This run uses the IHP SG13G2 PDK with a modified .lib file. The gates' delay, capacitance and power values were changed, so the results differ from those of the original IHP SG13G2. The other PDK files (.lef, .gds, wire RC) are unchanged.

--- src/rtl/spi_master_param_pkg.sv ---
// spi_pkg: shared types and helpers for the parametrised SPI master.
//   spi_state_t - frame sequencer states (IDLE, LEAD, SHIFT, TRAIL)
//   spi_mode_t  - per-frame clock mode {cpol, cpha}
//   calc_ss_w() - width of the slave-select index for a given select count
package spi_pkg;

    typedef enum logic [1:0] {
        IDLE  = 2'd0,
        LEAD  = 2'd1,
        SHIFT = 2'd2,
        TRAIL = 2'd3
    } spi_state_t;

    typedef struct packed {
        logic cpol;
        logic cpha;
    } spi_mode_t;

    function automatic int calc_ss_w(input int num_ss);
        return (num_ss > 1) ? $clog2(num_ss) : 1;
    endfunction

endpackage

--- src/rtl/spi_master_param_clk_gen.sv ---
// spi_clk_gen: half-period timer for the SPI master.
// A down-counter reloaded with CLK_DIV-1; edge_stb pulses for one cycle each
// time it reaches zero while enabled, i.e. every CLK_DIV cycles.
// Ports:
//   clk      - system clock
//   rst      - asynchronous active-low reset
//   en       - run the timer; when low the counter is held at its reload value
//   edge_stb - one-cycle strobe marking the end of a half-period
module spi_clk_gen #(
    parameter int CLK_DIV = 4
) (
    input  logic clk,
    input  logic rst,
    input  logic en,
    output logic edge_stb
);

    localparam int CW = (CLK_DIV > 1) ? $clog2(CLK_DIV) : 1;

    logic [CW-1:0] cnt;

    always_ff @(posedge clk or negedge rst) begin
        if (!rst) begin
            cnt <= CW'(CLK_DIV - 1);
        end else if (!en || cnt == '0) begin
            cnt <= CW'(CLK_DIV - 1);
        end else begin
            cnt <= cnt - CW'(1);
        end
    end

    assign edge_stb = en && (cnt == '0);

endmodule

--- src/rtl/spi_master_param.sv ---
// spi_master_param: parametrised full-duplex SPI master, all four CPOL/CPHA
// modes selected per frame, NUM_SS active-low selects.
// Optional build macro: SPI_LSB_FIRST_EN adds input lsb_first (latched at
// accept) for LSB-first frames; without it frames are always MSB-first.
// Ports:
//   clk, rst                  - clock, asynchronous active-low reset
//   tx_valid/tx_ready         - frame request handshake
//   tx_data, tx_ss_sel        - word to send and index of the select to drive
//   cpol, cpha                - clock mode for the frame
//   rx_valid, rx_data         - received word, rx_valid pulses one cycle
//   busy                      - frame in progress
//   sclk, mosi, miso, ss_n    - SPI pins
//
// state | meaning
// ------+-----------------------------------------------------------------
// IDLE  | ready for a request, sclk follows cpol
// LEAD  | select asserted, sclk at idle level for one half-period
// SHIFT | 2*DATA_W sclk half-periods, shifting out mosi / sampling miso
// TRAIL | select still asserted, sclk at idle level for one half-period
module spi_master_param
    import spi_pkg::*;
#(
    parameter int DATA_W  = 8,
    parameter int CLK_DIV = 4,
    parameter int NUM_SS  = 1,
    localparam int SS_W   = calc_ss_w(NUM_SS)
) (
    input  logic              clk,
    input  logic              rst,
    input  logic              tx_valid,
    output logic              tx_ready,
    input  logic [DATA_W-1:0] tx_data,
    input  logic [SS_W-1:0]   tx_ss_sel,
    input  logic              cpol,
    input  logic              cpha,
`ifdef SPI_LSB_FIRST_EN
    input  logic              lsb_first,
`endif
    output logic              rx_valid,
    output logic [DATA_W-1:0] rx_data,
    output logic              busy,
    output logic              sclk,
    output logic              mosi,
    input  logic              miso,
    output logic [NUM_SS-1:0] ss_n
);

    localparam int EW = $clog2(2 * DATA_W + 1);

    spi_state_t        state;
    spi_mode_t         mode_q;
    logic [DATA_W-1:0] shreg;
    logic [SS_W-1:0]   sel_q;
    logic [EW-1:0]     edges_left;
    logic              start_q;
    logic              lsb_q;
    logic              gen_en;
    logic              edge_stb;
    logic              do_edge;
    logic              tx_bit;
    logic [DATA_W-1:0] shift_in;
    logic [NUM_SS-1:0] sel_mask;

    // start_q holds the timer off for the accept cycle so the select, and
    // everything timed from it, starts one cycle after the handshake. This is
    // what gives back-to-back frames a two-cycle deselect gap.
    assign gen_en = (state != IDLE) && !start_q;

    spi_clk_gen #(.CLK_DIV(CLK_DIV)) u_clk_gen (
        .clk      (clk),
        .rst      (rst),
        .en       (gen_en),
        .edge_stb (edge_stb)
    );

`ifndef SPI_LSB_FIRST_EN
    assign lsb_q = 1'b0;
`endif

    assign tx_bit   = lsb_q ? shreg[0] : shreg[DATA_W-1];
    assign shift_in = lsb_q ? {miso, shreg[DATA_W-1:1]} : {shreg[DATA_W-2:0], miso};

    // An out-of-range index matches nothing, so the frame runs deselected.
    always_comb begin
        sel_mask = '1;
        for (int i = 0; i < NUM_SS; i++) begin
            if (sel_q == SS_W'(i)) sel_mask[i] = 1'b0;
        end
    end

    // The LEAD->SHIFT strobe is sclk edge 1; SHIFT strobes are edges 2..2N and
    // the strobe seen with edges_left == 0 closes the last half-period.
    assign do_edge = edge_stb && ((state == LEAD) ||
                                  (state == SHIFT && edges_left != '0));

    always_ff @(posedge clk or negedge rst) begin
        if (!rst) begin
            state      <= IDLE;
            mode_q     <= '0;
            shreg      <= '0;
            sel_q      <= '0;
            edges_left <= '0;
            start_q    <= 1'b0;
            tx_ready   <= 1'b1;
            busy       <= 1'b0;
            rx_valid   <= 1'b0;
            rx_data    <= '0;
            sclk       <= 1'b0;
            mosi       <= 1'b0;
            ss_n       <= '1;
`ifdef SPI_LSB_FIRST_EN
            lsb_q      <= 1'b0;
`endif
        end else begin
            rx_valid <= 1'b0;
            start_q  <= 1'b0;

            case (state)
                IDLE: begin
                    sclk <= cpol;
                    if (tx_valid && tx_ready) begin
                        shreg      <= tx_data;
                        sel_q      <= tx_ss_sel;
                        mode_q     <= '{cpol: cpol, cpha: cpha};
                        edges_left <= EW'(2 * DATA_W);
                        start_q    <= 1'b1;
                        tx_ready   <= 1'b0;
                        busy       <= 1'b1;
                        state      <= LEAD;
`ifdef SPI_LSB_FIRST_EN
                        lsb_q      <= lsb_first;
`endif
                    end
                end
                LEAD: begin
                    if (start_q) begin
                        ss_n <= sel_mask;
                        if (!mode_q.cpha) mosi <= tx_bit;
                    end
                    if (edge_stb) state <= SHIFT;
                end
                SHIFT: begin
                    if (edge_stb && edges_left == '0) begin
                        sclk  <= mode_q.cpol;
                        state <= TRAIL;
                    end
                end
                TRAIL: begin
                    if (edge_stb) begin
                        ss_n     <= '1;
                        rx_data  <= shreg;
                        rx_valid <= 1'b1;
                        tx_ready <= 1'b1;
                        busy     <= 1'b0;
                        state    <= IDLE;
                    end
                end
                default: state <= IDLE;
            endcase

            if (do_edge) begin
                sclk       <= ~sclk;
                edges_left <= edges_left - EW'(1);
                // edges_left even before the decrement means an odd edge.
                if (!edges_left[0]) begin
                    if (mode_q.cpha) mosi  <= tx_bit;
                    else             shreg <= shift_in;
                end else begin
                    if (mode_q.cpha)                  shreg <= shift_in;
                    else if (edges_left != EW'(1))    mosi  <= tx_bit;
                end
            end
        end
    end

endmodule

--- config.mk ---
export PLATFORM = ihp-sg13g2
export DESIGN_NAME = spi_master_param
export DESIGN_NICKNAME = d
export VERILOG_FILES = /design/src/rtl/spi_master_param_pkg.sv /design/src/rtl/spi_master_param_clk_gen.sv /design/src/rtl/spi_master_param.sv
export SDC_FILE = /design/constraint.sdc
export NUM_CORES = 1
export LEC_CHECK = 0
export BUFFER_PORTS_ARGS = -buffer_cell sg13g2_buf_4
export CORE_MARGIN = 20
export CORE_UTILIZATION = 35
export CTS_CLUSTER_SIZE = 4
export DETAILED_ROUTE_END_ITERATION = 6
export LIB_FILES = /design/modified/sg13g2_stdcell_typ_1p20V_25C.lib
export SLEW_MARGIN = 20
export SYNTH_ARGS = -nofsm -noshare
export SYNTH_HDL_FRONTEND = slang
export SYNTH_SLANG_ARGS = --single-unit
--- constraint.sdc ---
create_clock -name clk -period 4.1 [get_ports clk]
set_input_delay 0.205 -clock clk [delete_from_list [all_inputs] [get_ports clk]]
set_output_delay 0.205 -clock clk [all_outputs]
set_load 0.1 [all_outputs]
--- ihp-sg13g2_excerpts/config.mk ---
# Excerpt of ihp-sg13g2/config.mk
# The design's config.mk overrides what is set with ?=.
export DONT_USE_CELLS += \
sg13g2_lgcp_1 \
sg13g2_sighold \
sg13g2_slgcp_1 \
sg13g2_dfrbp_2
export CORE_MARGIN ?= 17.5
export PLACE_DENSITY ?= 0.65
export MIN_ROUTING_LAYER    ?= Metal2
export MAX_ROUTING_LAYER    ?= Metal5
--- ihp-sg13g2_excerpts/tech.lef ---
# Excerpt of ihp-sg13g2/lef/sg13g2_tech.lef
LAYER Metal1
  TYPE ROUTING ;
  DIRECTION HORIZONTAL ;
  PITCH 0.42 ;
  WIDTH 0.16 ;
END Metal1
LAYER Metal2
  TYPE ROUTING ;
  DIRECTION VERTICAL ;
  PITCH 0.48 ;
  WIDTH 0.20 ;
END Metal2
LAYER Metal3
  TYPE ROUTING ;
  DIRECTION HORIZONTAL ;
  PITCH 0.42 ;
  WIDTH 0.20 ;
END Metal3
LAYER Metal4
  TYPE ROUTING ;
  DIRECTION VERTICAL ;
  PITCH 0.48 ;
  WIDTH 0.20 ;
END Metal4
LAYER Metal5
  TYPE ROUTING ;
  DIRECTION HORIZONTAL ;
  PITCH 0.42 ;
  WIDTH 0.20 ;
END Metal5
# Excerpt of ihp-sg13g2/lef/sg13g2_stdcell.lef
SITE CoreSite
  CLASS CORE ;
  SIZE 0.48 BY 3.78 ;
END CoreSite
--- ihp-sg13g2_excerpts/setRC.tcl ---
# Excerpt of ihp-sg13g2/setRC.tcl
# kohm/um and pF/um, for estimates until the routed wires are extracted.
set_layer_rc -layer Metal2 -resistance 2.53519E-03 -capacitance 1.69121E-04
set_layer_rc -layer Metal3 -resistance 1.54329E-03 -capacitance 1.82832E-04
set_layer_rc -layer Metal4 -resistance 6.31424E-04 -capacitance 1.66454E-04
set_layer_rc -layer Metal5 -resistance 6.84051E-04 -capacitance 8.57431E-05
set_wire_rc -signal -resistance 2.07259E-03 -capacitance 1.73072E-04
set_wire_rc -clock -resistance 2.48603E-03 -capacitance 1.44812E-04
--- ihp-sg13g2_excerpts/modified/cells.lib ---
/* modified .lib (not the original values) */
/* Excerpt of the modified library that the flow read. It holds, for a selection of cell families,
   the type with the most total area after synthesis of run 1. It also covers part of the worst
   setup path after synthesis of run 1. Delay tables are given for some arcs of that path, cut to
   the rows and columns near its slews and loads. Of an arc's conditions, only those that set its
   delay on the path are kept. The other tables are samples, cut to their first index points.
   Everything else is left out. */
/* /design/modified/sg13g2_stdcell_typ_1p20V_25C.lib (modified) */
library (sg13g2_stdcell_typ_1p20V_25C) {
  delay_model : table_lookup;
  capacitive_load_unit (1,pf);
  leakage_power_unit : "1pW";
  time_unit : "1ns";
  voltage_unit : "1V";
  nom_voltage : 1.2;
  power_lut_template (POWER_7x7ds1) {
    variable_1 : input_transition_time;
    variable_2 : total_output_net_capacitance;
  }
  lu_table_template (TIMING_DELAY_7x7ds1) {
    variable_1 : input_net_transition;
    variable_2 : total_output_net_capacitance;
  }
  power_lut_template (passive_POWER_7x1ds1) {
    variable_1 : input_transition_time;
  }
  cell (sg13g2_a21oi_1) {
    area : 9.072;
    cell_leakage_power : 218.651;
    pin (Y) {
      direction : "output";
      function : "!((A1*A2)+B1)";
      timing () {
        related_pin : "A1";
        timing_sense : negative_unate;
        timing_type : combinational;
        cell_rise (TIMING_DELAY_7x7ds1) {
          index_1 ("0.0186, 0.0966");
          index_2 ("0.001, 0.0234");
          values ( \
            "0.0628597, 0.239462", \
            "0.0973481, 0.282957" \
          );
        }
      }
    }
    pin (A1) {
      direction : "input";
      capacitance : 0.00295364;
      rise_capacitance : 0.0029262;
      fall_capacitance : 0.00298108;
    }
    pin (A2) {
      direction : "input";
      capacitance : 0.0029885;
      rise_capacitance : 0.0030339;
      fall_capacitance : 0.0029431;
    }
    pin (B1) {
      direction : "input";
      capacitance : 0.00282072;
      rise_capacitance : 0.00288982;
      fall_capacitance : 0.00275163;
    }
  }
  cell (sg13g2_and2_1) {
    area : 9.072;
    cell_leakage_power : 165.132;
    pin (X) {
      direction : "output";
      function : "(A*B)";
      timing () {
        related_pin : "A";
        timing_sense : positive_unate;
        timing_type : combinational;
        cell_rise (TIMING_DELAY_7x7ds1) {
          index_1 ("0.0186, 0.0966");
          index_2 ("0.001, 0.0234, 0.039");
          values ( \
            "0.0649715, 0.13238, 0.175209", \
            "0.0965175, 0.16488, 0.207635" \
          );
        }
      }
    }
    pin (A) {
      direction : "input";
      capacitance : 0.00279682;
      rise_capacitance : 0.00279881;
      fall_capacitance : 0.00279481;
    }
    pin (B) {
      direction : "input";
      capacitance : 0.00278973;
      rise_capacitance : 0.00284845;
      fall_capacitance : 0.00273101;
    }
  }
  cell (sg13g2_buf_4) {
    area : 14.5152;
    pin (X) {
      direction : "output";
      function : "A";
      timing () {
        related_pin : "A";
        timing_sense : positive_unate;
        timing_type : combinational;
        cell_rise (TIMING_DELAY_7x7ds1) {
          index_1 ("0.0186, 0.0966");
          index_2 ("0.001, 0.0936");
          values ( \
            "0.109129, 0.225567", \
            "0.173345, 0.291605" \
          );
        }
      }
    }
    pin (A) {
      direction : "input";
      capacitance : 0.00325789;
      rise_capacitance : 0.0033961;
      fall_capacitance : 0.0031197;
    }
  }
  cell (sg13g2_buf_8) {
    area : 23.5872;
    cell_leakage_power : 817.374;
    pin (X) {
      direction : "output";
      function : "A";
      internal_power () {
        related_pin : "A";
        rise_power (POWER_7x7ds1) {
          index_1 ("0.0186, 0.0966");
          index_2 ("0.001, 0.1872, 0.312");
          values ( \
            "0.0546209, 0.0608678, 0.0611838", \
            "0.0535449, 0.0578676, 0.0593622" \
          );
        }
      }
    }
    pin (A) {
      direction : "input";
      capacitance : 0.00753789;
      rise_capacitance : 0.00766379;
      fall_capacitance : 0.00741199;
    }
  }
  cell (sg13g2_dfrbpq_1) {
    area : 48.9888;
    cell_leakage_power : 796.405;
    pin (Q) {
      direction : "output";
      function : "IQ";
      timing () {
        related_pin : "CLK";
        timing_sense : non_unate;
        timing_type : rising_edge;
        cell_fall (TIMING_DELAY_7x7ds1) {
          index_1 ("0.0186, 0.0966, 0.174");
          index_2 ("0.001, 0.0234");
          values ( \
            "0.160456, 0.217483", \
            "0.19957, 0.256727", \
            "0.225864, 0.282991" \
          );
        }
      }
    }
    pin (CLK) {
      direction : "input";
      capacitance : 0.00254811;
      rise_capacitance : 0.0027318;
      fall_capacitance : 0.00233379;
      internal_power () {
        rise_power (passive_POWER_7x1ds1) {
          index_1 ("0.0186, 0.0966, 0.174");
          values ( \
            "0.017233, 0.0166304, 0.0166716" \
          );
        }
      }
    }
    pin (D) {
      direction : "input";
      capacitance : 0.00130605;
      rise_capacitance : 0.00129677;
      fall_capacitance : 0.00131534;
    }
    pin (RESET_B) {
      direction : "input";
      capacitance : 0.00467973;
      rise_capacitance : 0.00468886;
      fall_capacitance : 0.00467211;
    }
    ff (IQ,IQN) {
      clear : "RESET_B'";
      clocked_on : "CLK";
      next_state : "D";
    }
  }
  cell (sg13g2_inv_1) {
    area : 5.4432;
    cell_leakage_power : 83.7943;
    pin (Y) {
      direction : "output";
      function : "!(A)";
      timing () {
        related_pin : "A";
        timing_sense : negative_unate;
        timing_type : combinational;
        cell_rise (TIMING_DELAY_7x7ds1) {
          index_1 ("0.0186, 0.0966, 0.174");
          index_2 ("0.001, 0.0234, 0.039");
          values ( \
            "0.0226212, 0.0933866, 0.140951", \
            "0.0438167, 0.140117, 0.189576", \
            "0.0544052, 0.177133, 0.232361" \
          );
        }
      }
    }
    pin (A) {
      direction : "input";
      capacitance : 0.00249468;
      rise_capacitance : 0.0025397;
      fall_capacitance : 0.00244967;
    }
  }
  cell (sg13g2_mux2_1) {
    area : 18.144;
    cell_leakage_power : 364.582;
    pin (X) {
      direction : "output";
      function : "(!S*A0)+(S*A1)";
      timing () {
        related_pin : "S";
        timing_sense : negative_unate;
        timing_type : combinational;
        when : "(A0 * !A1)";
        cell_fall (TIMING_DELAY_7x7ds1) {
          index_1 ("0.0186, 0.0966");
          index_2 ("0.001, 0.0234, 0.039");
          values ( \
            "0.217613, 0.321354, 0.378073", \
            "0.270027, 0.373655, 0.430566" \
          );
        }
      }
      internal_power () {
        related_pin : "S";
        rise_power (POWER_7x7ds1) {
          index_1 ("0.0186, 0.0966");
          index_2 ("0.001, 0.0234, 0.039");
          values ( \
            "0.0147044, 0.0153209, 0.0153655", \
            "0.0145564, 0.0151417, 0.0152363" \
          );
        }
      }
    }
    pin (A0) {
      direction : "input";
      capacitance : 0.00239127;
      rise_capacitance : 0.00242779;
      fall_capacitance : 0.00235475;
    }
    pin (A1) {
      direction : "input";
      capacitance : 0.00248076;
      rise_capacitance : 0.00251713;
      fall_capacitance : 0.0024444;
    }
    pin (S) {
      direction : "input";
      capacitance : 0.00434327;
      rise_capacitance : 0.00438307;
      fall_capacitance : 0.00430347;
    }
  }
  cell (sg13g2_nand2_2) {
    area : 10.8864;
    pin (Y) {
      direction : "output";
      function : "!(A*B)";
      timing () {
        related_pin : "A";
        timing_sense : negative_unate;
        timing_type : combinational;
        cell_fall (TIMING_DELAY_7x7ds1) {
          index_1 ("0.0966, 0.174");
          index_2 ("0.001, 0.0468");
          values ( \
            "0.046231, 0.161391", \
            "0.0574364, 0.195551" \
          );
        }
      }
    }
    pin (A) {
      direction : "input";
      capacitance : 0.00469696;
      rise_capacitance : 0.00477474;
      fall_capacitance : 0.00461919;
    }
    pin (B) {
      direction : "input";
      capacitance : 0.00479903;
      rise_capacitance : 0.00499994;
      fall_capacitance : 0.00459812;
    }
  }
  cell (sg13g2_nand2b_1) {
    area : 9.072;
    cell_leakage_power : 267.525;
    pin (Y) {
      direction : "output";
      function : "!(!A_N*B)";
    }
    pin (A_N) {
      direction : "input";
      capacitance : 0.00188343;
      rise_capacitance : 0.00190856;
      fall_capacitance : 0.0018583;
    }
    pin (B) {
      direction : "input";
      capacitance : 0.00254131;
      rise_capacitance : 0.00264072;
      fall_capacitance : 0.00244191;
    }
  }
  cell (sg13g2_nor2_1) {
    area : 7.2576;
    cell_leakage_power : 109.459;
    pin (Y) {
      direction : "output";
      function : "!(A+B)";
    }
    pin (A) {
      direction : "input";
      capacitance : 0.00291905;
      rise_capacitance : 0.00289169;
      fall_capacitance : 0.00294641;
    }
    pin (B) {
      direction : "input";
      capacitance : 0.0028023;
      rise_capacitance : 0.00287306;
      fall_capacitance : 0.00273153;
    }
  }
  cell (sg13g2_nor3_2) {
    area : 16.3296;
    pin (Y) {
      direction : "output";
      function : "!(A+B+C)";
      timing () {
        related_pin : "B";
        timing_sense : negative_unate;
        timing_type : combinational;
        cell_rise (TIMING_DELAY_7x7ds1) {
          index_1 ("0.0186, 0.0966");
          index_2 ("0.001, 0.0468, 0.078");
          values ( \
            "0.0918705, 0.382541, 0.577436", \
            "0.126726, 0.423853, 0.619518" \
          );
        }
      }
    }
    pin (A) {
      direction : "input";
      capacitance : 0.0055293;
      rise_capacitance : 0.00546615;
      fall_capacitance : 0.00559245;
    }
    pin (B) {
      direction : "input";
      capacitance : 0.00552173;
      rise_capacitance : 0.00552014;
      fall_capacitance : 0.0055233;
    }
    pin (C) {
      direction : "input";
      capacitance : 0.00534898;
      rise_capacitance : 0.00551342;
      fall_capacitance : 0.00518452;
    }
  }
  cell (sg13g2_o21ai_1) {
    area : 9.072;
    cell_leakage_power : 132.972;
    pin (Y) {
      direction : "output";
      function : "!((A1+A2)*B1)";
      timing () {
        related_pin : "A2";
        timing_sense : negative_unate;
        timing_type : combinational;
        cell_rise (TIMING_DELAY_7x7ds1) {
          index_1 ("0.0186, 0.0966, 0.174");
          index_2 ("0.001, 0.0234, 0.039");
          values ( \
            "0.0584838, 0.216364, 0.323736", \
            "0.0878974, 0.251992, 0.359716", \
            "0.108542, 0.286795, 0.394957" \
          );
        }
      }
    }
    pin (A1) {
      direction : "input";
      capacitance : 0.00289953;
      rise_capacitance : 0.00297919;
      fall_capacitance : 0.00281987;
    }
    pin (A2) {
      direction : "input";
      capacitance : 0.00287292;
      rise_capacitance : 0.00303368;
      fall_capacitance : 0.00271215;
    }
    pin (B1) {
      direction : "input";
      capacitance : 0.00276028;
      rise_capacitance : 0.00283767;
      fall_capacitance : 0.00268289;
    }
  }
  cell (sg13g2_or3_1) {
    area : 12.7008;
    cell_leakage_power : 231.654;
    pin (X) {
      direction : "output";
      function : "(A+B+C)";
      timing () {
        related_pin : "A";
        timing_sense : positive_unate;
        timing_type : combinational;
        cell_rise (TIMING_DELAY_7x7ds1) {
          index_1 ("0.0186, 0.0966");
          index_2 ("0.001, 0.0234");
          values ( \
            "0.0819866, 0.16789", \
            "0.133911, 0.220316" \
          );
        }
      }
    }
    pin (A) {
      direction : "input";
      capacitance : 0.00223104;
      rise_capacitance : 0.00224014;
      fall_capacitance : 0.00222195;
    }
    pin (B) {
      direction : "input";
      capacitance : 0.00217376;
      rise_capacitance : 0.00220537;
      fall_capacitance : 0.00214216;
    }
    pin (C) {
      direction : "input";
      capacitance : 0.00206665;
      rise_capacitance : 0.00214948;
      fall_capacitance : 0.00198383;
    }
  }
  cell (sg13g2_xnor2_1) {
    area : 14.5152;
    cell_leakage_power : 366.162;
    pin (Y) {
      direction : "output";
      function : "!(A^B)";
      timing () {
        related_pin : "A";
        timing_sense : non_unate;
        timing_type : combinational;
        cell_rise (TIMING_DELAY_7x7ds1) {
          index_1 ("0.0186, 0.0966, 0.174");
          index_2 ("0.001, 0.0234, 0.039");
          values ( \
            "0.0875777, 0.300128, 0.444919", \
            "0.13192, 0.351919, 0.497295", \
            "0.159466, 0.396651, 0.543283" \
          );
        }
      }
    }
    pin (A) {
      direction : "input";
      capacitance : 0.00477852;
      rise_capacitance : 0.00480673;
      fall_capacitance : 0.00475031;
    }
    pin (B) {
      direction : "input";
      capacitance : 0.00432506;
      rise_capacitance : 0.00434317;
      fall_capacitance : 0.00430696;
    }
  }
}
Results with the modified .lib:
# [After elaboration in Yosys (flattened, before gate mapping)]
# Index checks and enable logic that the tools add are counted.
[classes] bitwise_logic=1 n_reduce_logical=27 eq_ne=10 n_addsub=2 n_mux=39
[ops] operator="8-bit 2-to-1 mux" count=6
[ops] operator="1-bit 2-to-1 mux" count=20
[ops] operator="5-bit 2-to-1 mux" count=3
[ops] operator="2-bit 2-to-1 mux" count=5
[ops] operator="2-bit nonzero test" count=5
[ops] operator="2-bit inequality test, second input constant" count=4
[ops] operator="1-bit case mux with 2 select lines" count=4
[ops] operator="2-bit case mux with 4 select lines" count=1
[ops] operator="2-bit AND reduction" count=4
[ops] operator="1-bit logical AND" count=6
[ops] operator="3-bit AND reduction" count=2
[ops] operator="5-bit zero test" count=1
[ops] operator="5-bit by 1-bit inequality test with 1-bit output, second input constant" count=1
[ops] operator="5-bit nonzero test" count=1
[ops] operator="5-bit by 1-bit subtractor with 5-bit output, second input constant" count=1
[ops] operator="2-bit == test, second input constant" count=2
[ops] operator="2-bit zero test" count=2
[ops] operator="4-bit AND reduction" count=1
[ops] operator="3-bit by 2-bit inequality test with 1-bit output, second input constant" count=1
[ops] operator="3-bit nonzero test" count=1
[ops] operator="2-bit by 1-bit == test with 1-bit output, second input constant" count=1
[ops] operator="1-bit zero test" count=2
[ops] operator="1-bit logical OR" count=2
[ops] operator="2-bit by 1-bit inequality test with 1-bit output, second input constant" count=1
[ops] operator="2 further kinds" count=2
[word_totals] output_inout_bits=14 register_bits=35 elab_cells=94

# [Longest topological paths before layout]
# Gate-level depths: netlist of run 1.
[logic_depth] word_depth=7 ltp_mapped=8 depth_no_buf=5

# [Hierarchy]
# Synthesis of run 1 repeated with hierarchy kept, for this count alone.
[unflattened] hier_cells=154 hier_area_um2=3193.3
[by_module_without_submodules] module="spi_master_param" cells_each=148 area_each_um2=3049.9 seq_area_each_um2=1616.6 instances=1
[by_module_without_submodules] module="spi_clk_gen" cells_each=6 area_each_um2=143.3 seq_area_each_um2=98.0 instances=1

# [Least setup slack after synthesis of run 1]
# Ideal clock, no wire load.
[synth_path] kind="register -> register" from="register edges_left[1]" to="register shreg[7]" path_slack_ns=2.780 stages_incl_launch_ff=8 t_arrival_ns=1.187 n_path_buf=2 cell_sequence="dfrbpq_1 -> nor3_2 -> nand2_2 -> o21ai_1 -> buf_4 -> nand3b_1 -> buf_8 -> mux2_1"
[synth_between] elab_chain_len=5
[synth_rtl] element="from (decl)" line="spi_master_param.sv:54" rtl="logic [EW-1:0] edges_left;"
[synth_rtl] element="from (signal assigned)" line="spi_master_param.sv:125" rtl="edges_left <= EW'(2 * DATA_W);"
[synth_rtl] element="from (signal assigned)" line="spi_master_param.sv:163" rtl="edges_left <= edges_left - EW'(1);"
[synth_rtl] element="5-bit nonzero test" line="spi_master_param.sv:94" rtl="(state == SHIFT && edges_left != '0));"
[synth_rtl] element="1-bit logical AND" line="spi_master_param.sv:94"
[synth_rtl] element="1-bit logical OR" line="spi_master_param.sv:93" rtl="assign do_edge = edge_stb && ((state == LEAD) ||"
[synth_rtl] element="1-bit logical AND" line="spi_master_param.sv:93"
[synth_rtl] element="8-bit 2-to-1 mux" line="spi_master_param.sv:161" rtl="if (do_edge) begin"
[synth_rtl] element="to (signal assigned)" line="spi_master_param.sv:122" rtl="shreg <= tx_data;"
[synth_rtl] element="to (signal assigned)" line="spi_master_param.sv:167" rtl="else shreg <= shift_in;"
[synth_rtl] element="to (signal assigned)" line="spi_master_param.sv:169" rtl="if (mode_q.cpha) shreg <= shift_in;"
[synth_rtl] element="to (decl)" line="spi_master_param.sv:52" rtl="logic [DATA_W-1:0] shreg;"
# Every way passes these cells.
# A chain may end at the register's enable or synchronous reset.

# [Worst setup path in the final report of run 1]
[layout_path] from="register start_q" to="register rx_data[1]"
[layout_between] elab_chain_len=4
[layout_rtl] element="from (decl)" line="spi_master_param.sv:55" rtl="logic start_q;"
[layout_rtl] element="from (signal assigned)" line="spi_master_param.sv:103" rtl="start_q <= 1'b0;"
[layout_rtl] element="from (signal assigned)" line="spi_master_param.sv:116" rtl="start_q <= 1'b0;"
[layout_rtl] element="from (signal assigned)" line="spi_master_param.sv:126" rtl="start_q <= 1'b1;"
[layout_rtl] element="1-bit zero test" line="spi_master_param.sv:67" rtl="assign gen_en = (state != IDLE) && !start_q;"
[layout_rtl] element="1-bit logical AND" line="spi_master_param.sv:67"
[layout_rtl] element="1-bit logical AND" line="spi_master_param_clk_gen.sv:32" rtl="assign edge_stb = en && (cnt == '0);"
[layout_rtl] element="2-bit AND reduction (no source line)"
[layout_rtl] element="to (signal assigned)" line="spi_master_param.sv:151" rtl="rx_data <= shreg;"
[layout_rtl] element="to (decl)" line="spi_master_param.sv:40" rtl="output logic [DATA_W-1:0] rx_data,"
# Every way passes these cells.

# [Cells and area after synthesis of run 1, for the excerpt's cell types]
[synth_cell_usage] cell="dfrbpq_1" count=35 total_area_um2=1714.6
[synth_cell_usage] cell="mux2_1" count=20 total_area_um2=362.9
[synth_cell_usage] cell="buf_8" count=6 total_area_um2=141.5
[synth_cell_usage] cell="o21ai_1" count=15 total_area_um2=136.1
[synth_cell_usage] cell="nand2b_1" count=9 total_area_um2=81.6
[synth_cell_usage] cell="buf_4" count=4 total_area_um2=58.1
[synth_cell_usage] cell="nor2_1" count=8 total_area_um2=58.1
[synth_cell_usage] cell="a21oi_1" count=5 total_area_um2=45.4
[synth_cell_usage] cell="inv_1" count=6 total_area_um2=32.7
[synth_cell_usage] cell="and2_1" count=3 total_area_um2=27.2
[synth_cell_usage] cell="or3_1" count=2 total_area_um2=25.4
[synth_cell_usage] cell="nor3_2" count=1 total_area_um2=16.3
[synth_cell_usage] cell="xnor2_1" count=1 total_area_um2=14.5
[synth_cell_usage] cell="nand2_2" count=1 total_area_um2=10.9
[synth_cell_usage] cell="types not in the excerpt (15)" count=39 total_area_um2=495.3
[synth_cell_usage] cell="all cells" count=155 total_area_um2=3220.5

# [Worst setup path after synthesis of run 1, arc by arc]
# Ideal clock, no wire load.
[synth_path_start] kind="register -> register" launch_clock_arrival_ns=0.0000
[synth_path_arcs] cell="dfrbpq_1" pins="CLK -> Q" edges="rise -> fall" in_slew_ns=0.0000 load_pF=0.0189 cell_delay_ns=0.1966
[synth_path_arcs] cell="nor3_2" pins="B -> Y" edges="fall -> rise" in_slew_ns=0.0683 load_pF=0.0100 cell_delay_ns=0.1722
[synth_path_arcs] cell="nand2_2" pins="A -> Y" edges="rise -> fall" in_slew_ns=0.1455 load_pF=0.0110 cell_delay_ns=0.0815
[synth_path_arcs] cell="o21ai_1" pins="A2 -> Y" edges="fall -> rise" in_slew_ns=0.0620 load_pF=0.0034 cell_delay_ns=0.0921
[synth_path_arcs] cell="buf_4" pins="A -> X" edges="rise -> rise" in_slew_ns=0.0762 load_pF=0.0227 cell_delay_ns=0.1842
[synth_path_arcs] cell="nand3b_1" pins="A_N -> Y" edges="rise -> rise" in_slew_ns=0.0644 load_pF=0.0077 cell_delay_ns=0.0892
[synth_path_arcs] cell="buf_8" pins="A -> X" edges="rise -> rise" in_slew_ns=0.0511 load_pF=0.0351 cell_delay_ns=0.1309
[synth_path_arcs] cell="mux2_1" pins="S -> X" edges="rise -> fall" in_slew_ns=0.0496 load_pF=0.0013 cell_delay_ns=0.2399
[synth_capture] t_arrival_ns=1.1866 t_required_ns=3.9666 path_slack_ns=2.7800

Results with the modified .lib:
==> run summary, run 1 <==
## Run status
* completed — result of the run

## Clocking
* done — TritonCTS clock tree
* 3 — level count of the clock H-tree
* 35 — number of clock sinks
* buf_4 — Clock Root Buffer
* 2 — clock tree buffer depth
* 360 ps — later-pin clock latency in the skew report
* 60 ps — Clock transition at path regs
* 0 — number of gates resized after CTS
* 9 — number of buffers added by the clock tree synthesis step
* 0 — post-CTS setup repair buffer count
* 0 — cts hold-fix bufs

## Placement
* 2320 ps — pre-CTS setup slack
* 0.5147 — weighted congestion at the end of routability-driven global placement
* 28 — count of port buffers added during placement
* 3757 um — HPWL Detailed
* 185 — dpl cells

## Timing
* 0 — Slew Viols, Final
* no — unrepaired setup endpoints after global routing
* 0.5625 GHz — peak clock frequency supported by timing
* 448.8 ps — Tightest Pin Transition
* 2322 ps — slack of the critical path
* 0 — final-report hold violation count
* 7.615 ps — setup clock skew after layout
* 0 ps — total negative slack
* 1778 ps — shortest period the worst path allows
* 114.3 ps — worst hold slack across all endpoints
* 0.4336 — Period Utilization, post-route
* 0 — final setup violation count
* 0.8210 — worst max-slew margin expressed relative to the limit
* 0 — max-fanout violation count

## Routing
* 5.804 — average vias per placed instance
* 1155 — routed via count
* 0 — drt drc
* 42 — drt first-iter violations
* 4 — Initial DRT Pass Iterations
* 0 — count of nets left with antenna violations after detail routing
* 24.82 um — Routed WL per cell
* 4940 um — overall routed net length

## Critical path
* 5 — number of cells traversed by the worst register-to-register path
* 8 — highest fanout seen on the critical path
* flip-flop — kind of end point of the critical path
* 4340 ps — data required time at the worst endpoint
* 2020 ps — crit path DAT
* start_q — reg-to-reg startpoint
* rx_data[1] — end of the worst register-to-register path
* flip-flop — critical path launch point type
* 2320 ps — Worst R2R Setup Slack
* reg -> reg — classification of the worst setup path

## Floorplanning
* 0.3716 — initial standard-cell utilization of the core
* 0 — number of well-tap cells placed
* 135.9 um — y dimension of the die
* 135.9 um — Die X
* 29 — I/O pins
* 8666 um2 — core outline area
* 18480 um2 — area of the die
* 24 — placement row count

## Yosys
* 3221 um2 — Post-Synthesis Cell Area
* 170 — Post-Syn Nets
* 155 — synthesized instance count
* dfrbpq_1 — cell accounting for the most synthesized area
* 0.5324 — sequential element share of the synthesized area
* 29 — count of distinct cell types in the synthesized netlist
* dfrbpq_1 — most instantiated library cell after synthesis
* dfrbpq_1, mux2_1, mux2_2, buf_8, o21ai_1 — most area-consuming cells after synthesis
* dfrbpq_1 — top flip-flop cell by instance count after synthesis
* 20.78 um2 — syn_area_per_cell
* 1 — Yosys warning count
* dfrbpq_1, mux2_1, o21ai_1 — list of most frequent post-synthesis cells
* 35 — number of storage elements in the synthesis netlist
* 0.5324 — share of Yosys cell area claimed by the top area cell type

## Power and ir drop
* 0.3704 uW — static power due to leakage
* 251.6 nW/um2 — PD cells
* 0.002713 V — worst ir drop on vdd

## Global routing
* 0 — Overflow after GRT
* 9 — pin count of the biggest net entering global routing
* 7704 um — global-route wire length before repair
* 1229 — via count of the first global-routing pass
* 0.03964 — global routing usage summed across all routing layers
* 0 — initial antenna violation count

## Run
* 0 — # Max-Cap Violations

## Cells and area
* 0.2613 — proportion of layout cells with a drive suffix above 1
* 0 — antenna fix cells
* 14.03% — growth of design area from synthesis to finish
* 211 — Net count, final
* 199 — Cell Count, Final, Fillers Out

## Min path
* in -> async — worst hold path type

-- cell families (layout without fill, tap and decap cells) --
| family | Yosys count | in the layout | share of synthesized area |
|---|---|---|---|
| DFF | 35 | 35 | 0.5324 |
| AOI/OAI and AO/OA | 26 | 26 | 0.07998 |
| buffers and inverters | 16 | 60 | 0.07211 |
| xor gates and xnor gates | 2 | 2 | 0.009014 |
| and+or+nand+nor | 46 | 46 | 0.1318 |
| muxes | 30 | 30 | 0.1747 |
-- state kept, by name (all words and copies together), names as in the netlist, 2 cells and up --
name and count:
mode_q 2, u_clk_gen.cnt 2, edges_left 5, shreg 8, state 2, rx_data 8
-- layout by cell type (no fill, tap or decap), types with 6 or more instances in the layout --
master    netlist  final
o21ai_1        15     15
nor2_1          8      8
nor3_1          6      6
mux2_2         10     10
dfrbpq_1       35     35
nand2b_1        9      9
buf_4           4     37
buf_1           0     12
mux2_1         20     20
inv_1           6     11
-- how the worst max path moves through the flow --
stage,startpoint,endpoint,slack (ps)
floorplan,edges_left[1],shreg[7],2780
global placement,start_q,rx_data[1],2330
detailed placement,start_q,rx_data[1],2320
CTS,start_q,rx_data[1],2320
global route,start_q,rx_data[1],2130
finish,start_q,rx_data[1],2320
-- power breakdown --
| part | switching (uW) | total (uW) | internal [uW] |
|---|---|---|---|
| logic | 5.80 | 22.0 | 16.2 |
| registers | 1.53 | 703 | 701 |
| clock network | 76.6 | 199 | 122 |
-- stage by stage --
| stage | instance area (um2) | util | total power (uW) |
|---|---|---|---|
| 6_report | 3672 | 0.4238 | 923.9 |
| 3_5_place_dp | 3514 | 0.4056 | 737.2 |
| 5_1_grt | 3672 | 0.4238 | 942.1 |
| 2_1_floorplan | 3221 | - | 721.5 |
| 3_3_place_gp | 3514 | 0.4056 | 737.2 |
| 4_1_cts | 3672 | 0.4238 | 929.2 |
-- critical path, cell delays in order, from the launching register on --
cell      delay [ps]
dfrbpq_1         230
nand3b_1         290
nor2_1           260
and2_1           210
buf_1            330
mux2_1           340
-- routing by layer --
metal / wire length (um) / vias to the layer above / GRT usage
Metal4: 17 / 0 / 0
Metal2: 2555 / 500 / 0.09291
Metal5: 0 / - / 0
Metal1: - / 649 / -
Metal3: 2367 / 6 / 0.06834
-- cell type report --
class / instances / area, um2
clock buffer: 9 / 130.6
clock inverter: 5 / 27.22
fill: 510 / 4993
inverter: 6 / 32.66
multi-input combinational: 104 / 1274
sequential: 35 / 1715
timing repair buffer: 40 / 493.5
(Power assumes the default switching activity.)
==> run 2: changes to the inputs <==
Clock period 4.1 ns to 1.9 ns, I/O delays scaled along.
Results with the modified .lib:
==> run summary, run 2 (synthesized netlist as in run 1, its figures left out) <==
## Run status
* completed — result of the run

## Routing
* Metal4 — Top Metal Used
* 0 — drt drc
* 4944 um — overall routed net length
* 5.888 — average vias per placed instance
* 76 um — Metal4 Wirelength
* 72 — drt first-iter violations
* 2514 um — wire length on Metal3
* 24.00 um — Routed WL per cell
* 2354 um — wire length the detailed router placed on Metal2
* 4 — Initial DRT Pass Iterations
* 0 — count of nets left with antenna violations after detail routing
* 1213 — routed via count

## Global routing
* 7740 um — global-route wire length before repair
* 0.03975 — global routing usage summed across all routing layers
* 9 — pin count of the biggest net entering global routing
* 0 — initial antenna violation count
* 0 — Overflow after GRT
* 1270 — via count of the first global-routing pass

## Cells and area
* 218 — Net count, final
* 0 — antenna fix cells
* 206 — Cell Count, Final, Fillers Out
* 0.4343 — post-layout utilization of the core
* 0.2621 — proportion of layout cells with a drive suffix above 1
* buf_4 — commonest non-fill, non-tap cell in the layout
* 3763 um2 — final std cell area, no fill
* 16.85% — growth of design area from synthesis to finish
* rx_data x8, shreg x8, edges_left x5 — largest registers ranked by flip-flop count
* buf_4, dfrbpq_1, mux2_1, o21ai_1, buf_1 — most frequent cells in the layout
* 519 — final-layout fill cell count

## Min path
* cpol — launch point of the worst hold path
* in -> reg — worst hold path type
* 2 — number of instances on the worst hold path
* mode_q[1] — worst min-delay path endpoint

## Critical path
* 8 — highest fanout seen on the critical path
* reg -> reg — classification of the worst setup path
* 2130 ps — data required time at the worst endpoint
* start_q — reg-to-reg startpoint
* shreg[6] — end of the worst register-to-register path
* flip-flop — critical path launch point type
* nand3b_1 — most numerous cell on the critical path
* simple AND/OR/NAND/NOR gates — Top delay family on crit path
* nand3b_1, a21oi_2, o21ai_1, nand3b_1, mux2_1 — critical path cell sequence
* 0 — number of buffer and inverter stages on the critical path
* 410 ps — largest incremental delay on the critical path
* 1930 ps — crit path DAT
* 5 — number of cells traversed by the worst register-to-register path
* flip-flop — kind of end point of the critical path
* start_q — startpoint of the most critical setup path
* nand3b_1 — slowest library cell on the worst path
* 200 ps — Worst R2R Setup Slack

## Clocking
* 70 ps — Clock transition at path regs
* 2 — cts hold-fix bufs
* 0 — post-CTS setup repair buffer count
* 2 — clock tree buffer depth
* 0 — number of gates resized after CTS
* 9 — number of buffers added by the clock tree synthesis step
* done — TritonCTS clock tree
* buf_4 — Clock Root Buffer
* 3 — level count of the clock H-tree
* 35 — number of clock sinks
* 370 ps — later-pin clock latency in the skew report

## Timing
* 0 — final-report hold violation count
* 1695 ps — shortest period the worst path allows
* 0.8922 — Period Utilization, post-route
* 0 ps — total negative slack
* 422.1 ps — Tightest Pin Transition
* 0.8316 — worst max-slew margin expressed relative to the limit
* 34.76 ps — worst hold slack across all endpoints
* no — unrepaired setup endpoints after global routing
* 10.19 ps — setup clock skew after layout
* 0.5899 GHz — peak clock frequency supported by timing
* 0 — final setup violation count
* 0 — Slew Viols, Final
* 0 — max-fanout violation count

## Floorplanning
* 18480 um2 — area of the die
* 0.3716 — initial standard-cell utilization of the core
* 24 — placement row count
* 135.9 um — Die X
* 135.9 um — y dimension of the die
* 0 — number of well-tap cells placed
* 29 — I/O pins
* 8666 um2 — core outline area

## Run
* 0 — # Max-Cap Violations

## Power and ir drop
* 0.004518 V — worst ir drop on vdd
* 0.212 — part of the power in the clock network
* 0.028 — part of the total power dissipated in combinational logic
* 176.5 uW — P_sw
* 0.08842 — switching power share of the total
* 1819 uW — internal power
* 0.760 — relative contribution of sequential cells to total power
* 530.4 nW/um2 — PD cells
* 0.3642 uW — static power due to leakage

## Placement
* 28 — count of port buffers added during placement
* 3540 um2 — area of placed instances
* 0.5117 — weighted congestion at the end of routability-driven global placement
* 188 — dpl cells
* 3815 um — HPWL Detailed

run 2: routing by layer:
metal,track usage,up-vias
Metal4,0,0
Metal5,0,-
Metal3,0.07581,16
Metal1,-,660
Metal2,0.08357,537
run 2: cell type report:
class	instances	area, um2	area share
clock buffers	9	130.6	0.03472
clock inverters	5	27.22	0.007232
inverters	6	32.66	0.008679
multi-input cells	104	1274	0.3385
flip-flops and latches	35	1715	0.4556
repair buffers	47	584.2	0.1553
run 2: worst max path at each step:
| stage | end | slack, ps | cells past startpoint |
|---|---|---|---|
| floorplan | shreg[7] | 580 | 7 |
| global placement | shreg[5] | 260 | 5 |
| detailed placement | shreg[4] | 190 | 5 |
| CTS | shreg[6] | 180 | 5 |
| global route | shreg[6] | 60 | 5 |
| finish | shreg[6] | 200 | 5 |
run 2: metrics by stage:
| step | setup WS [ps] | power (uW) |
|---|---|---|
| finish | 204.8 | 1996 |
| global route | 56.73 | 2042 |
| CTS | 179.7 | 2006 |
| detailed placement | 186.4 | 1592 |
| global placement | 257.9 | 1592 |
| floorplan | 580.0 | 1557 |
run 2: power by group through the flow:
stage	Combinational (uW)	Sequential, uW	Clock [uW]
final	55.8	1520	423
after global routing	59.1	1510	469
after CTS	53.0	1520	437
after detailed placement	49.1	1540	0
after global placement	48.7	1540	0
after floorplan	14.5	1540	0
==> run 3: changes to the inputs <==
Clock period 1.9 ns to 1.5 ns, I/O delays scaled along.
Results with the modified .lib:
==> run summary, run 3 (synthesized netlist as in run 1, its figures left out) <==
## Run status
* completed — result of the run

## Critical path
* flip-flop — critical path launch point type
* edges_left[4] — reg-to-reg startpoint
* 1680 ps — crit path DAT
* edges_left[1] — end of the worst register-to-register path
* edges_left[1] — termination of the worst setup path
* 6 — highest fanout seen on the critical path
* 6 — number of cells traversed by the worst register-to-register path
* reg -> reg — classification of the worst setup path
* nor2_1, nand2_2, o21ai_1, buf_1, mux2_1, a21o_1 — critical path cell sequence
* 1 — number of buffer and inverter stages on the critical path
* flip-flop — kind of end point of the critical path
* 270 ps — largest incremental delay on the critical path
* edges_left[4] — startpoint of the most critical setup path
* mux2_1 — slowest library cell on the worst path
* compound AO/OA/AOI/OAI gates — Top delay family on crit path
* 6 — number of logic stages on the critical path including buffering
* 80 ps — Worst R2R Setup Slack
* 1760 ps — data required time at the worst endpoint

## Cells and area
* 221 — Cell Count, Final, Fillers Out
* rx_data x8, shreg x8, edges_left x5 — largest registers ranked by flip-flop count
* 3983 um2 — final std cell area, no fill
* 23.66% — growth of design area from synthesis to finish
* 233 — Net count, final
* 0 — antenna fix cells
* 0.4596 — post-layout utilization of the core
* 0.2805 — proportion of layout cells with a drive suffix above 1
* buf_4 — commonest non-fill, non-tap cell in the layout
* buf_4, dfrbpq_1, mux2_1, buf_1, o21ai_1 — most frequent cells in the layout

## Timing
* 79.57 ps — slack of the critical path
* 0.9470 — Period Utilization, post-route
* 0 — max-fanout violation count
* 294.3 ps — Tightest Pin Transition
* 0.7040 GHz — peak clock frequency supported by timing
* 0.8826 — worst max-slew margin expressed relative to the limit
* 0 — Slew Viols, Final
* 102.2 ps — worst hold slack across all endpoints
* 0 — final-report hold violation count
* 5.600 ps — setup clock skew after layout
* 0 — final setup violation count
* 1420 ps — shortest period the worst path allows

## Clocking
* done — TritonCTS clock tree
* 35 — number of clock sinks
* 2 — clock tree buffer depth
* 60 ps — Clock transition at path regs
* 370 ps — later-pin clock latency in the skew report
* 9 — number of buffers added by the clock tree synthesis step
* buf_4 — Clock Root Buffer
* 3 — level count of the clock H-tree

## Global routing
* 1352 — via count of the first global-routing pass
* 0.04171 — global routing usage summed across all routing layers
* 8136 um — global-route wire length before repair
* 0 — Overflow after GRT
* 0 — initial antenna violation count
* 9 — pin count of the biggest net entering global routing

## Floorplanning
* 8666 um2 — core outline area
* 135.9 um — Die X
* 18480 um2 — area of the die
* 0 — number of well-tap cells placed
* 29 — I/O pins
* 0.3716 — initial standard-cell utilization of the core
* 135.9 um — y dimension of the die
* 24 — placement row count

## Min path
* in -> reg — worst hold path type
* tx_valid — launch point of the worst hold path

## Placement
* 198 — dpl cells
* 19.88 ps — pre-CTS setup slack
* 3694 um2 — area of placed instances
* 0.5137 — weighted congestion at the end of routability-driven global placement
* 28 — count of port buffers added during placement
* 3943 um — HPWL Detailed

## Routing
* 5.647 — average vias per placed instance
* 0 — drt drc
* 1248 — routed via count
* 4 — Initial DRT Pass Iterations
* 5049 um — overall routed net length
* 0 — count of nets left with antenna violations after detail routing
* 22.85 um — Routed WL per cell
* 43 — drt first-iter violations

## Power and ir drop
* 637.1 nW/um2 — PD cells
* 0.004190 V — worst ir drop on vdd
* 0.3540 uW — static power due to leakage

## Run
* 0 — # Max-Cap Violations

## run 3: cell count changes in the layout (fill, tap and decap cells not counted)
cell,previous run,this run
and2_1,3,2
and2_2,0,1
buf_8,0,6
buf_2,2,3
buf_1,13,20
dlygate4sd3_1,4,5
## run 3: area by class of cell
cell class	instances	area [um2]
inverters	6	32.66
clock inverters	5	27.22
repair buffers	62	802.0
fillers	508	4683
multi-input cells	104	1276
clock buffers	9	130.6
flip-flops and latches	35	1715
## run 3: how the worst min path moves through the flow
stage,endpoint,slack [ps],cells past startpoint
final,state[0],100,4
after global placement,ss_n,300,2
after CTS,state[0],90,4
after detailed placement,busy,300,2
after global routing,state[0],100,4
after floorplan,busy,180,0
## run 3: worst reg2reg max path, stage delays in order, from the launching register on
cell      delay (ps)
dfrbpq_1         220
nor2_1           150
nand2_2           80
o21ai_1          210
buf_1            210
mux2_1           270
a21o_1           170
## run 3: layer usage
metal	track usage	vias to the layer above	routed length (um)
Metal2	0.09733	532	2576
Metal1	-	700	-
Metal5	0	-	0
Metal4	0	0	73
Metal3	0.07227	16	2400
## run 3: what timing repair did
action                                 in CTS  in global routing
resized for setup                           1                  3
pin swaps                                   0                  1
endpoints found under the hold margin       9                  0
setup buffers                               0                  4
hold buffers                                5                  0
setup endpoints to repair                   1                 16
## run 3: power breakdown
| group | switching [uW] | internal, uW | total, uW |
|---|---|---|---|
| clock | 203 | 333 | 537 |
| combinational | 17.1 | 61.2 | 78.4 |
| sequential | 4.02 | 1920 | 1920 |
| total | 224 | 2310 | 2540 |
## run 3: through the flow
stage,total power [uW],TNS (ps)
3_3_place_gp,2022,0
6_report,2537,0
3_5_place_dp,2023,0
5_1_grt,2585,-10.32
2_1_floorplan,1972,0
4_1_cts,2549,0
